**src/rtl/cmd_sequencer.sv**
```systemverilog
// Purpose: debounce a push button, capture the switch word on each press into a small queue, and issue queued commands to the parser.
// Latency: a queue write seen in IDLE is presented on cmd_out/cmd_valid one clock later; each command is held HOLD_CYCLES cycles.
// Backpressure: none downstream; a press arriving while the queue is full (and not popping) is dropped and latches overflow.
// Optional: define CMD_DIV0_FILTER_EN to reject divide-by-zero words (opcode 11, num2 00) at push time.
module cmd_sequencer #(
  parameter int DEBOUNCE_CYCLES = 16,
  parameter int FIFO_DEPTH      = 4,
  parameter int HOLD_CYCLES     = 2
) (
  input  logic       clk,
  input  logic       rst_n,
  input  logic [7:0] sw_in,
  input  logic       btn_in,
  output logic [7:0] cmd_out,
  output logic       cmd_valid,
  output logic       fifo_full,
  output logic       fifo_empty,
  output logic       overflow,
  output logic       div0_reject
);

  localparam int PTR_W = (FIFO_DEPTH > 1) ? $clog2(FIFO_DEPTH) : 1;
  localparam int CNT_W = PTR_W + 1;

  typedef enum logic {S_IDLE, S_HOLD} state_t;

  logic             btn_s1, btn_s2;
  logic [7:0]       sw_s1, sw_s2;
  logic             btn_stable, btn_prev;
  logic [15:0]      db_cnt;
  logic             push;
  logic             is_div0;
  logic             wr_en, pop;
  logic [PTR_W-1:0] wr_ptr, rd_ptr;
  logic [CNT_W-1:0] count;
  logic [7:0]       mem [FIFO_DEPTH];
  state_t           state;
  logic [7:0]       hold_cnt;

  // Two-flop synchronizers for the asynchronous button and switch inputs
  always_ff @(posedge clk) begin
    if (!rst_n) begin
      btn_s1 <= 1'b0;
      btn_s2 <= 1'b0;
      sw_s1  <= 8'h00;
      sw_s2  <= 8'h00;
    end else begin
      btn_s1 <= btn_in;
      btn_s2 <= btn_s1;
      sw_s1  <= sw_in;
      sw_s2  <= sw_s1;
    end
  end

  // Debounce: accept a new button level only after it persists DEBOUNCE_CYCLES cycles
  always_ff @(posedge clk) begin
    if (!rst_n) begin
      db_cnt     <= 16'd0;
      btn_stable <= 1'b0;
    end else if (btn_s2 == btn_stable) begin
      db_cnt <= 16'd0;
    end else if (db_cnt == 16'(DEBOUNCE_CYCLES - 1)) begin
      btn_stable <= btn_s2;
      db_cnt     <= 16'd0;
    end else begin
      db_cnt <= db_cnt + 16'd1;
    end
  end

  // Edge detector history; reset to 0 so a button held through reset still yields one push
  always_ff @(posedge clk) begin
    if (!rst_n) btn_prev <= 1'b0;
    else        btn_prev <= btn_stable;
  end

  assign push = btn_stable & ~btn_prev;

`ifdef CMD_DIV0_FILTER_EN
  assign is_div0 = (sw_s2[7:6] == 2'b11) && (sw_s2[3:2] == 2'b00);

  // One-cycle flag for a divide-by-zero word that was kept out of the queue
  always_ff @(posedge clk) begin
    if (!rst_n) div0_reject <= 1'b0;
    else        div0_reject <= push & is_div0;
  end
`else
  assign is_div0     = 1'b0;
  assign div0_reject = 1'b0;
`endif

  assign fifo_full  = (count == CNT_W'(FIFO_DEPTH));
  assign fifo_empty = (count == '0);
  // A full queue still accepts a push when the issuer pops in the same cycle
  assign wr_en = push & ~is_div0 & (~fifo_full | pop);
  assign pop   = ~fifo_empty & ((state == S_IDLE) | (hold_cnt == 8'd0));

  // Queue storage; contents need no reset since occupancy gates every read
  always_ff @(posedge clk) begin
    if (wr_en) mem[wr_ptr] <= sw_s2;
  end

  // Queue pointers, occupancy and sticky overflow
  always_ff @(posedge clk) begin
    if (!rst_n) begin
      wr_ptr   <= '0;
      rd_ptr   <= '0;
      count    <= '0;
      overflow <= 1'b0;
    end else begin
      if (wr_en) wr_ptr <= wr_ptr + PTR_W'(1);
      if (pop)   rd_ptr <= rd_ptr + PTR_W'(1);
      case ({wr_en, pop})
        2'b10:   count <= count + CNT_W'(1);
        2'b01:   count <= count - CNT_W'(1);
        default: count <= count;
      endcase
      if (push && !is_div0 && fifo_full && !pop) overflow <= 1'b1;
    end
  end

  // Issue FSM: pop a command, hold it HOLD_CYCLES cycles, chain directly into the next one
  always_ff @(posedge clk) begin
    if (!rst_n) begin
      state     <= S_IDLE;
      cmd_out   <= 8'h00;
      cmd_valid <= 1'b0;
      hold_cnt  <= 8'd0;
    end else begin
      case (state)
        S_IDLE: begin
          if (pop) begin
            cmd_out   <= mem[rd_ptr];
            cmd_valid <= 1'b1;
            hold_cnt  <= 8'(HOLD_CYCLES - 1);
            state     <= S_HOLD;
          end
        end
        S_HOLD: begin
          if (hold_cnt != 8'd0) begin
            hold_cnt <= hold_cnt - 8'd1;
          end else if (pop) begin
            cmd_out  <= mem[rd_ptr];
            hold_cnt <= 8'(HOLD_CYCLES - 1);
          end else begin
            cmd_valid <= 1'b0;
            state     <= S_IDLE;
          end
        end
        default: state <= S_IDLE;
      endcase
    end
  end

endmodule

```
**config.mk**
```make
export PLATFORM = ihp-sg13g2
export DESIGN_NAME = cmd_sequencer
export DESIGN_NICKNAME = d
export VERILOG_FILES = /design/src/rtl/cmd_sequencer.sv
export SDC_FILE = /design/constraint.sdc
export NUM_CORES = 1
export LEC_CHECK = 0
export BUFFER_PORTS_ARGS = -buffer_cell sg13g2_buf_2
export CORE_MARGIN = 20
export CORE_UTILIZATION = 61
export CTS_BUF_LIST = sg13g2_buf_4 sg13g2_buf_8
export DETAILED_ROUTE_END_ITERATION = 6
export PLACE_DENSITY = 0.93
export SLEW_MARGIN = 20
export SYNTH_ARGS = -nofsm -noshare
export SYNTH_HDL_FRONTEND = slang
export SYNTH_SLANG_ARGS = --single-unit
```
**constraint.sdc**
```tcl
create_clock -name clk -period 1.8 [get_ports clk]
set_input_delay 0.45 -clock clk [delete_from_list [all_inputs] [get_ports clk]]
set_output_delay 0.45 -clock clk [all_outputs]
set_load 0.01 [all_outputs]
```
==> results.md, run 1 <==
- The flow ran to the end, but the final reports show violations.
- The checks that failed: max-fanout violations.
- Buffers placed on the I/O ports in this run total 22.
- The number of antenna violations at the first check in global routing is 0.
- In the routed design, unresolved DRC markers number 0.
- The master cell of the clock root buffer is sg13g2_buf_4.
- The final estimated routing congestion in global placement is 0.5024.
- In the final layout, the share of cells above drive strength 1 is 0.09317.
- Entering global routing, the biggest net connects 17 pins.
- Clock-pin slew was measured on the worst setup and hold paths at 0.04 ns.
- By area, the combinational part of the netlist is dominated by simple AND/OR/NAND/NOR gates.
- The number of global-route vias before repair is 2806.
- The violation count after the first detailed-routing iteration is 134.
- The maximum ir drop on the vdd rail is 4.389 mV.
- Once detail routing completed, the nets flagged for antenna violations numbered 0.
- The total routing usage reported by global routing is 0.06502.
- Headroom to the max-slew limit came out at 0.8063.
- The number of sinks handled by clock tree synthesis is 96.
- The number of clock buffers added by TritonCTS is 17.
- The number of setup buffers added after CTS is 0.
- The number of rows created at floorplan is 28.
- The synthesized-area fraction occupied by xor and xnor cells is 0.03810.
- In this run the deepest clock path goes through 2 buffers.
- Across all setup checks in the final design, the least slack found is 0.1337 ns.
- The count of nets after finishing is 496.
- Of the post-synthesis cell area, the part taken by muxes is 0.1186.
- The floorplan step set the die height to 151.8 um.
- The most common cell in the netlist is sg13g2_dfrbpq_1.
- TritonCTS built the clock tree.
- Clock latency on the worst-skew pair, taken at its later pin, is 0.34 ns.
- The static leakage is 234.2 nW.
- Power spread over the standard cell area amounts to 462.6 mW/mm^2.
- The number of max-capacitance violations reported is 0.
- The synthesized netlist cell count is 350.
- At the worst endpoint, the required time is 1.35 ns.
- After filler insertion, the fill cell instance count of the layout stands at 459.
- Synthesis instantiated 31 different standard cells from the library.
- The first TritonRoute pass finished after 4 iterations.
- Setup repair after global routing left no endpoint under its margin.
- The total negative slack for setup checks is 0 ns.
- The number of gates resized after CTS is 0.
- For this run, the leading register cell type out of synthesis is sg13g2_dfrbpq_1.
- OpenSTA, run right after detailed placement, puts the worst setup slack at 0.3759 ns.
- Dividing the detail-routed wire length by the instance count gives 21.44 um.
- The data arrival at the endpoint of the critical path is 1.22 ns.
- The slew at the pin closest to its max-slew limit is 0.4857 ns.
- The critical path class is reg -> out.
- 24 I/O pins were placed.
- The maximum clock rate is 0.6001 GHz.
- The HPWL after detailed placement is 7841 um.
- The startpoint class of the critical path is a flip-flop.
- The number of antenna cells inserted is 0.
- The ratio of routed vias to standard cells is 5.569.
- The initial utilization of the core area, before any placement, comes to 0.6466.
- The number of warning messages in the yosys log is 1.
- The die covers 0.02303 mm^2.
- The count of inserted tapcells is 0.
- Between clock sinks in the finished design, the worst skew comes to 0.007930 ns.
- The number of hold violations in the final report came to 0.
- The largest fanout on the critical path is 8.
- The tightest min-delay check is of the reg -> reg type.
- After synthesis, the mean cell area works out to 21.77 um^2.
- The worst setup path is captured at a primary output.
- For this design, the CTS-stage hold fixing added 0 buffers.
- The floorplan die width is 151.8 um.
- The maximum level of the CTS H-tree is 4.
- Of the total synthesized cell area, the portion taken by AND, OR, NAND and NOR gates is 0.1455.
- The max-fanout violation count is 1.
- The dominant cell type by area after synthesis is sg13g2_dfrbpq_1.
- Yosys attributes the largest share of cell area to sg13g2_dfrbpq_1, sg13g2_mux2_1, sg13g2_mux4_1.
- For this run, the register share of the synthesized area comes to 0.6171.
- Setup violations remaining at the end of the flow were counted as 0.
- At the end of the flow the core is filled with cells to 0.7543.
- The global-route wire length before repair is 17110 um.
- The compound-cell area share of the yosys netlist was 0.05785.
- The routed wire length is 10350 um.
- The total via count after detailed routing is 2690.
- Ranked by instance count, the synthesized netlist is headed by sg13g2_dfrbpq_1, sg13g2_mux2_1, sg13g2_nor2_1.
- The time the worst path needs with I/O delays and setup is 1.666 ns.
- The post-synthesis register bit count is 96.
- The signed area change from the synthesized netlist to the final layout is 16.67%.
- The fraction of post-synthesis cell area in the top cell type by area is 0.6171.
- The number of max-slew violations in the final report was 0.
- In the finished design, the share of the clock period the worst path needs comes to 0.9257.
- The overall overflow remaining after global route is 0.
- The synthesized cell area is 0.007620 mm^2.
- The region available for standard cell placement spans 0.01179 mm^2.
[report_power, final]
part | switching, mW | total (mW) | internal, mW
Clock | 0.479 | 1.15 | 0.670
Combinational | 0.0397 | 0.0542 | 0.0145
Sequential | 0.00700 | 2.91 | 2.90
Total | 0.526 | 4.11 | 3.59
[worst max-delay path, stage by stage, from the launching register on]
cell and delay, ns:
sg13g2_dfrbpq_1 0.25, sg13g2_nor3_1 0.43, sg13g2_buf_2 0.20
[path summary, 6_finish.rpt]
check         startpoint    endpoint  slack [ns]  depth (start not counted)
max             count[0]  fifo_empty        0.13                          2
min             sw_s1[3]    sw_s2[3]        0.26                          1
max reg2reg  hold_cnt[0]   mem[0][7]        0.34                          5
min reg2reg     sw_s1[3]    sw_s2[3]        0.26                          1
[stage by stage]
| stage | cells | cell area, um^2 | power [mW] | hold WS (ns) |
|---|---|---|---|---|
| floorplan | 445 | 8310 | 2.974 | 0.2490 |
| global placement | 466 | 8499 | 2.988 | 0.2505 |
| detailed placement | 466 | 8499 | 2.989 | 0.2505 |
| CTS | 483 | 8891 | 4.137 | 0.2491 |
| global route | 483 | 8891 | 4.223 | 0.2293 |
| finish | 483 | 8891 | 4.113 | 0.2580 |
[registers in the layout, summed over array words and instances (netlist names), named ones only]
| register | cells |
|---|---|
| btn_prev | 1 |
| btn_s1 | 1 |
| btn_s2 | 1 |
| btn_stable | 1 |
| cmd_out | 8 |
| cmd_valid | 1 |
| count | 3 |
| db_cnt | 16 |
| hold_cnt | 8 |
| mem | 32 |
| overflow | 1 |
| rd_ptr | 2 |
| state | 1 |
| sw_s1 | 8 |
| sw_s2 | 8 |
| wr_ptr | 2 |
[metal layers]
| layer | vias to the layer above | track usage | wire length (um) |
|---|---|---|---|
| Metal1 | 1470 | - | - |
| Metal2 | 1174 | 0.1638 | 5795 |
| Metal3 | 46 | 0.1032 | 4376 |
| Metal4 | 0 | 0.0003948 | 182 |
| Metal5 | - | 0 | 0 |
[cells in the final DEF (no fill, tap or decap), drive strengths merged]
cell type,count
dfrbpq,96
tiehi,96
buf,52
mux2,33
nor2,31
and2,24
a21oi,24
nand2,20
o21ai,16
xor2,12
nor3,11
inv,10
nand3,10
xnor2,8
mux4,8
nand4,6
nor4,5
a21o,4
nor2b,3
or4,3
nand2b,2
a22oi,2
and3,2
nand3b,2
or3,1
and4,1
tielo,1
[cell families after synthesis]
group           after synthesis
compound gates               46
xor+xnor                     20
buf+inv                      24
flops                        96
mux                          41
other cells                   2
simple gates                121
[area by class of cell]
type,instances,area [um^2],share of cell area
flip-flops and latches,96,4703,0.5290
clock buffers,17,391.9,0.04408
tie cells,97,704.0,0.07918
repair buffers,35,293.9,0.03306
multi-input cells,228,2743,0.3086
inverters,10,54.43,0.006122
Power figures use the tool's default switching activity.
==> inputs of run 2 (changes only) <==
REMOVE_ABC_BUFFERS = 1   (was default)
==> run 2 against run 1 <==
The run still ends with max-fanout violations unresolved; cell count fell by 0.21%; setup slack improved by 0.073 ns; fmax rose by 4.6%; die area did not move; register-to-register slack got worse by 0.03 ns; critical path type unchanged; clock skew fell by 0.0036 ns; largest cell class unchanged.
==> results.md, run 2 (synthesized netlist as in run 1, its figures left out) <==
- The number of rows created at floorplan is 28 (unchanged).
- The total via count after detailed routing is 2767 (+2.9%).
- The buffers inserted during post-CTS setup optimization was 0 (unchanged).
- The number of top-level pins is 24 (unchanged).
- The number of flip-flops in the largest register is 32 (unchanged).
- The startpoint class of the critical path is a flip-flop.
- The critical path is of the reg -> out type.
- The number of hold violations in the final report is 0 (unchanged).
- The overall overflow remaining after global route is 0 (unchanged).
- The layout filler cell count is 449 (-2.2%).
- The port buffer count is 22 (unchanged).
- The area of combinational cells with multiple inputs is 0.002751 mm^2 (+0.26%).
- The maximum clock rate is 0.6277 GHz (+4.6%).
- The source-to-sink clock delay at the later pin of the worst-skew pair is 0.33 ns (about the same).
- In the final layout, the registers with the most flip-flops are mem (32), db_cnt (16).
- The number of max-capacitance violations reported is 0 (unchanged).
- The detailed placement HPWL is 8284 um (+5.6%).
- The tree is rooted in a sg13g2_buf_4.
- The residual DRC count is 0 (unchanged).
- The ratio of routed vias to standard cells is 5.741 (+3.1%).
- The core area came to 0.01179 mm^2 (unchanged).
- The data required time of the critical path is 1.35 ns (about the same).
- The violation count after the first detailed-routing iteration is 133 (-0.75%).
- The effective utilization at floorplan is 0.6466 (unchanged).
- The power per unit of standard cell area is 464.2 mW/mm^2 (+0.34%).
- The total negative slack for setup checks is 0 ns (unchanged).
- The total routing usage reported by global routing came to 0.06882 (+0.003800).
- Setup repair after global routing left no endpoint under its margin.
- The global-route wire length before repair is 18060 um (+5.5%).
- The time the worst path needs with I/O delays and setup came to 1.593 ns (-0.07325 ns).
- The number of antenna cells inserted came to 0 (unchanged).
- The final estimated routing congestion in global placement is 0.4985 (-0.78%).
- The worst-case clock skew was 0.004342 ns (-0.003587 ns).
- The signed area change from the synthesized netlist to the final layout is 16.67% (unchanged).
- The number of max-slew violations in the final report is 0 (unchanged).
- The number of sinks handled by clock tree synthesis came to 96 (unchanged).
- The delay contributed by the slowest stage of the critical path was 0.29 ns (-0.14 ns).
- The largest fanout on the critical path was 6 (-2).
- The number of buffers inserted during clock tree synthesis was 17 (unchanged).
- The maximum number of buffers from clock root to sink was 2 (unchanged).
- The number of global-route vias before repair is 2836 (+1.1%).
- The max-fanout violation count is 1 (unchanged).
- The die outline height is 151.8 um (unchanged).
- The worst-case headroom to the max-slew limit is 0.8131 (+0.006798).
- The power after layout is 4.127 mW (+0.34%).
- The clock edge transition at the registers on the reported setup and hold paths is 0.03 ns (about the same).
- The slew at the pin closest to its max-slew limit is 0.4687 ns (-0.01705 ns).
- The checks that failed: max-fanout violations.
- The number of antenna violations at the first check in global routing came to 0 (unchanged).
- The number of optimization iterations in the first detailed-route pass was 4 (unchanged).
- The count of inserted tapcells is 0 (unchanged).
- The post-route fraction of the period consumed by the critical path is 0.8850 (-0.04069).
- The maximum number of pins on one net before global-route repair is 17 (unchanged).
- The maximum ir drop on the vdd rail was 4.284 mV (-2.4%).
- Leaving out fill and tap cells, the most frequent cells in the layout are sg13g2_dfrbpq_1, sg13g2_tiehi, sg13g2_mux2_1.
- Walking the worst path, the cells encountered are inv_1, nor3_1, buf_2.
- The total setup violations reported at the end of the flow came to 0 (unchanged).
- The storage element area is 0.004703 mm^2 (unchanged).
- The die area is 0.02303 mm^2 (unchanged).
- The run finished, with violations left.
- The static leakage is 235.4 nW (+0.51%).
- The count of nets after finishing is 495 (-0.20%).
- The routed wire length was 11290 um (+9.1%).
- The standard cell with the maximum stage delay on the critical path is sg13g2_nor3_1.
- The classification of the worst-slack hold path is reg -> reg.
- The share of layout cells above drive strength 1 is 0.09544 (+0.002268).
- The TritonCTS clock tree is built.
- The routed wire length per instance is 23.43 um (+9.3%).
- The nature of the critical path endpoint is a primary output.
- The most flop-heavy register is mem.
- The floorplan die width was 151.8 um (unchanged).
- The number of routed nets with antenna violations was 0 (unchanged).
- The data arrival at the endpoint of the critical path was 1.14 ns (-0.08 ns).
- The maximum level of the CTS H-tree is 4 (unchanged).
==> run 2: cell types whose count changed in the layout (fill, tap and decap cells not counted), sizes merged <==
| cell | delta |
|---|---|
| buf | -1 |
==> run 2: worst paths after layout <==
kind          startpoint   endpoint  slack, ns  cells past startpoint
min             sw_s1[2]   sw_s2[2]       0.26                      1
max reg2reg  hold_cnt[0]  mem[0][5]       0.31                      5
min reg2reg     sw_s1[2]   sw_s2[2]       0.26                      1
max             count[2]  fifo_full       0.21                      3
==> run 2: through the flow <==
stage	cells	hold slack (ns)	instance area (um^2)	utilization	setup WS, ns
after CTS	482	0.2531	8883	0.7537	0.1187
after global routing	482	0.2423	8891	0.7543	0.09472
after floorplan	431	0.2486	8205	-	0.3645
final	482	0.2606	8891	0.7543	0.2069
after detailed placement	465	0.2518	8491	0.7204	0.3447
after global placement	465	0.2502	8491	0.7204	0.4052
==> run 2: final cells by class <==
| class | count | share of cell area |
|---|---|---|
| Multi-Input combinational cell | 228 | 0.3094 |
| Clock buffer | 17 | 0.04408 |
| Tie cell | 97 | 0.07918 |
| Inverter | 10 | 0.006122 |
| Timing Repair Buffer | 34 | 0.03224 |
| Sequential cell | 96 | 0.5290 |
==> run 2: timing repair <==
action / CTS / global route
endpoints found under the setup margin: 0 / 1
hold buffers: 0 / 0
gates resized for setup: 0 / 1
==> run 2: metal layers <==
metal / vias to the layer above / routed length, um / track usage
Metal1: 1467 / - / -
Metal2: 1225 / 6230 / 0.1830
Metal3: 75 / 4541 / 0.09809
Metal4: 0 / 520 / 0.005527
Metal5: - / 0 / 0
==> run 2: where the power goes <==
group	internal, mW	switching [mW]
clock network	0.669	0.494
logic	0.0141	0.0403
registers	2.90	0.00694
total	3.59	0.541
==> run 2: worst max-delay path, delay by kind of cell (launching register included) <==
family        cells  cell delay (ns)
simple gates      1             0.29
buf+inv           2             0.27
flops             1             0.25
==> inputs of run 3 (changes only) <==
CORE_ASPECT_RATIO = 1.75   (was default)
==> run 3 against run 2 <==
The run still ends with max-fanout violations unresolved; setup slack gained 0.092 ns; sequential power is essentially flat; critical path depth shrank 1; die area grew 1.5%; largest cell class unchanged; largest power group unchanged.
==> results.md, run 3 (synthesized netlist as in run 1, its figures left out) <==
- The flow ran to the end, but the final reports show violations.
- The final reports fail on max-fanout violations.
- The die outline height came to 187.9 um (+24%).
- The static leakage is 250.0 nW (+6.2%).
- The total via count after detailed routing came to 2705 (-2.2%).
- The ratio of routed vias to standard cells is 5.600 (-2.4%).
- The number of optimization iterations in the first detailed-route pass came to 4 (unchanged).
- In the final layout, the registers with the most flip-flops are mem (32), db_cnt (16).
- The number of gates resized after CTS is 0 (unchanged).
- The cell count after placement is 466 (+0.22%).
- The number of antenna violations at the first check in global routing is 0 (unchanged).
- The final estimated routing congestion in global placement is 0.5076 (+1.8%).
- The number of buffers inserted for hold repair after clock tree synthesis was 0 (unchanged).
- The max-fanout violation count is 1 (unchanged).
- The layout filler cell count is 481 (+7.1%).
- The worst setup path is captured at a primary output.
- The number of rows created at floorplan is 38 (+36%).
- The data arrival at the endpoint of the critical path is 1.05 ns (-0.09 ns).
- The count of inserted tapcells is 0 (unchanged).
- The detailed placement HPWL is 8274 um (-0.12%).
- The total negative slack for setup checks is 0 ns (unchanged).
- The residual DRC count came to 0 (unchanged).
- The number of buffers inserted during clock tree synthesis came to 17 (unchanged).
- The maximum level of the CTS H-tree is 4 (unchanged).
- The top cell family by delay on the critical path is simple AND/OR/NAND/NOR gates.
- The number of flip-flops in the largest register is 32 (unchanged).
- The count of buffering cells on the critical path with inverters included was 1 (-1).
- The die area is 0.02339 mm^2 (+1.5%).
- The count of nets after finishing is 496 (+0.20%).
- The critical path class is reg -> out.
- The post-route fraction of the period consumed by the critical path was 0.8341 (-0.05092).
- The worst-case clock skew is 0.007353 ns (+0.003011 ns).
- The buffers inserted during post-CTS setup optimization is 0 (unchanged).
- Setup repair after global routing left no endpoint under its margin.
- The source-to-sink clock delay at the later pin of the worst-skew pair was 0.23 ns (-0.10 ns).
- The delay contributed by the slowest stage of the critical path came to 0.40 ns (+0.11 ns).
- The storage element area is 0.004703 mm^2 (unchanged).
- The power per unit of standard cell area is 465.3 mW/mm^2 (+0.24%).
- The min-delay analysis places its worst path in the category reg -> reg.
- The floorplan die width was 124.5 um (-18%).
- The slowest stage of the critical path is the sg13g2_nor3_1 cell.
- The port buffer count is 22 (unchanged).
- The core area came to 0.01207 mm^2 (+2.4%).
- The number of top-level pins is 24 (unchanged).
- From synthesis to final layout, the design area changed by 16.79%.
- The share of layout cells above drive strength 1 is 0.09317 (-0.002268).
- The total setup violations reported at the end of the flow is 0 (unchanged).
- The routed wire length came to 10840 um (-4.0%).
- The area of combinational cells with multiple inputs was 0.002743 mm^2 (-0.26%).
- The violation count after the first detailed-routing iteration was 124 (-6.8%).
- The largest fanout on the critical path is 8 (+2).
- The number of standard cells in the final layout excluding fillers is 483 (+0.21%).
- The maximum number of pins on one net before global-route repair is 17 (unchanged).
- The number of antenna cells inserted is 0 (unchanged).
- The time the worst path needs with I/O delays and setup is 1.501 ns (-0.09165 ns).
- The maximum ir drop on the vdd rail is 4.109 mV (-4.1%).
- The overall overflow remaining after global route is 0 (unchanged).
- The worst-case headroom to the max-slew limit is 0.8217 (+0.008628).
- The global-route wire length before repair is 17440 um (-3.4%).
- The number of sinks handled by clock tree synthesis is 96 (unchanged).
- The routed wire length per instance was 22.45 um (-4.2%).
- The number of hold violations in the final report came to 0 (unchanged).
- The maximum number of buffers from clock root to sink is 2 (unchanged).
- In the layout the commonest cells are sg13g2_dfrbpq_1, sg13g2_tiehi, sg13g2_mux2_1.
- The number of max-capacitance violations reported is 0 (unchanged).
- More flip-flops sit in one register than any other, and that register is mem.
- The utilization of the core after routing is 0.7376 (-0.01672).
- The TritonCTS clock tree is built.
- Traced cell by cell, the critical path runs through nor3_1, buf_2.
- The number of global-route vias before repair is 2679 (-5.5%).
- The number of routed nets with antenna violations came to 0 (unchanged).
- STA classifies the critical path startpoint as a flip-flop.
- The number of max-slew violations in the final report is 0 (unchanged).
- The master cell of the clock root buffer is sg13g2_buf_8.
- The power after layout came to 4.141 mW (+0.34%).
- The data required time of the critical path is 1.35 ns (about the same).
- The maximum clock rate is 0.6660 GHz (+6.1%).
- The total routing usage reported by global routing is 0.06650 (-0.002320).
- The effective utilization at floorplan came to 0.6316 (-0.01497).
- The clock edge transition at the registers on the reported setup and hold paths is 0.03 ns (about the same).
- The slew at the pin closest to its max-slew limit is 0.4470 ns (-0.02163 ns).
-- run 3: area by class of cell --
type	instances	share of cell area
inverters	10	0.006116
flip-flops and latches	96	0.5284
clock buffers	17	0.04506
tie cells	97	0.07910
repair buffers	35	0.03303
multi-input cells	228	0.3083
-- run 3: worst reg2reg max path, stage delays in order, from the launching register on --
cell and delay (ns):
sg13g2_dfrbpq_1 0.23, sg13g2_nor2b_1 0.29, sg13g2_nand2_1 0.12, sg13g2_a21oi_1 0.16
sg13g2_and2_1 0.32, sg13g2_mux2_1 0.23
-- run 3: routing by layer --
metal / track usage / wire (um)
Metal3: 0.08606 / 3824
Metal2: 0.1927 / 6808
Metal4: 0.0003941 / 211
Metal5: 0 / 0
-- run 3: worst paths after layout --
| kind | end | slack [ns] | start | cells past startpoint |
|---|---|---|---|---|
| max | fifo_empty | 0.30 | count[1] | 2 |
| min | sw_s2[2] | 0.26 | sw_s1[2] | 1 |
| max reg2reg | mem[1][3] | 0.34 | btn_stable | 5 |
| min reg2reg | sw_s2[2] | 0.26 | sw_s1[2] | 1 |
-- run 3: per-stage QoR --
step | area [um^2] | worst slack [ns] | hold slack [ns]
2_1_floorplan | 8205 | 0.3645 | 0.2486
3_3_place_gp | 8499 | 0.4364 | 0.2505
3_5_place_dp | 8499 | 0.3745 | 0.2528
4_1_cts | 8900 | 0.2649 | 0.2622
5_1_grt | 8900 | 0.1979 | 0.2627
6_report | 8900 | 0.2986 | 0.2595
-- run 3: power breakdown --
group	total (mW)	internal, mW	switching [mW]
Combinational	0.0554	0.0145	0.0409
Clock	1.17	0.687	0.486
Sequential	2.91	2.91	0.00717
Total	4.14	3.61	0.534
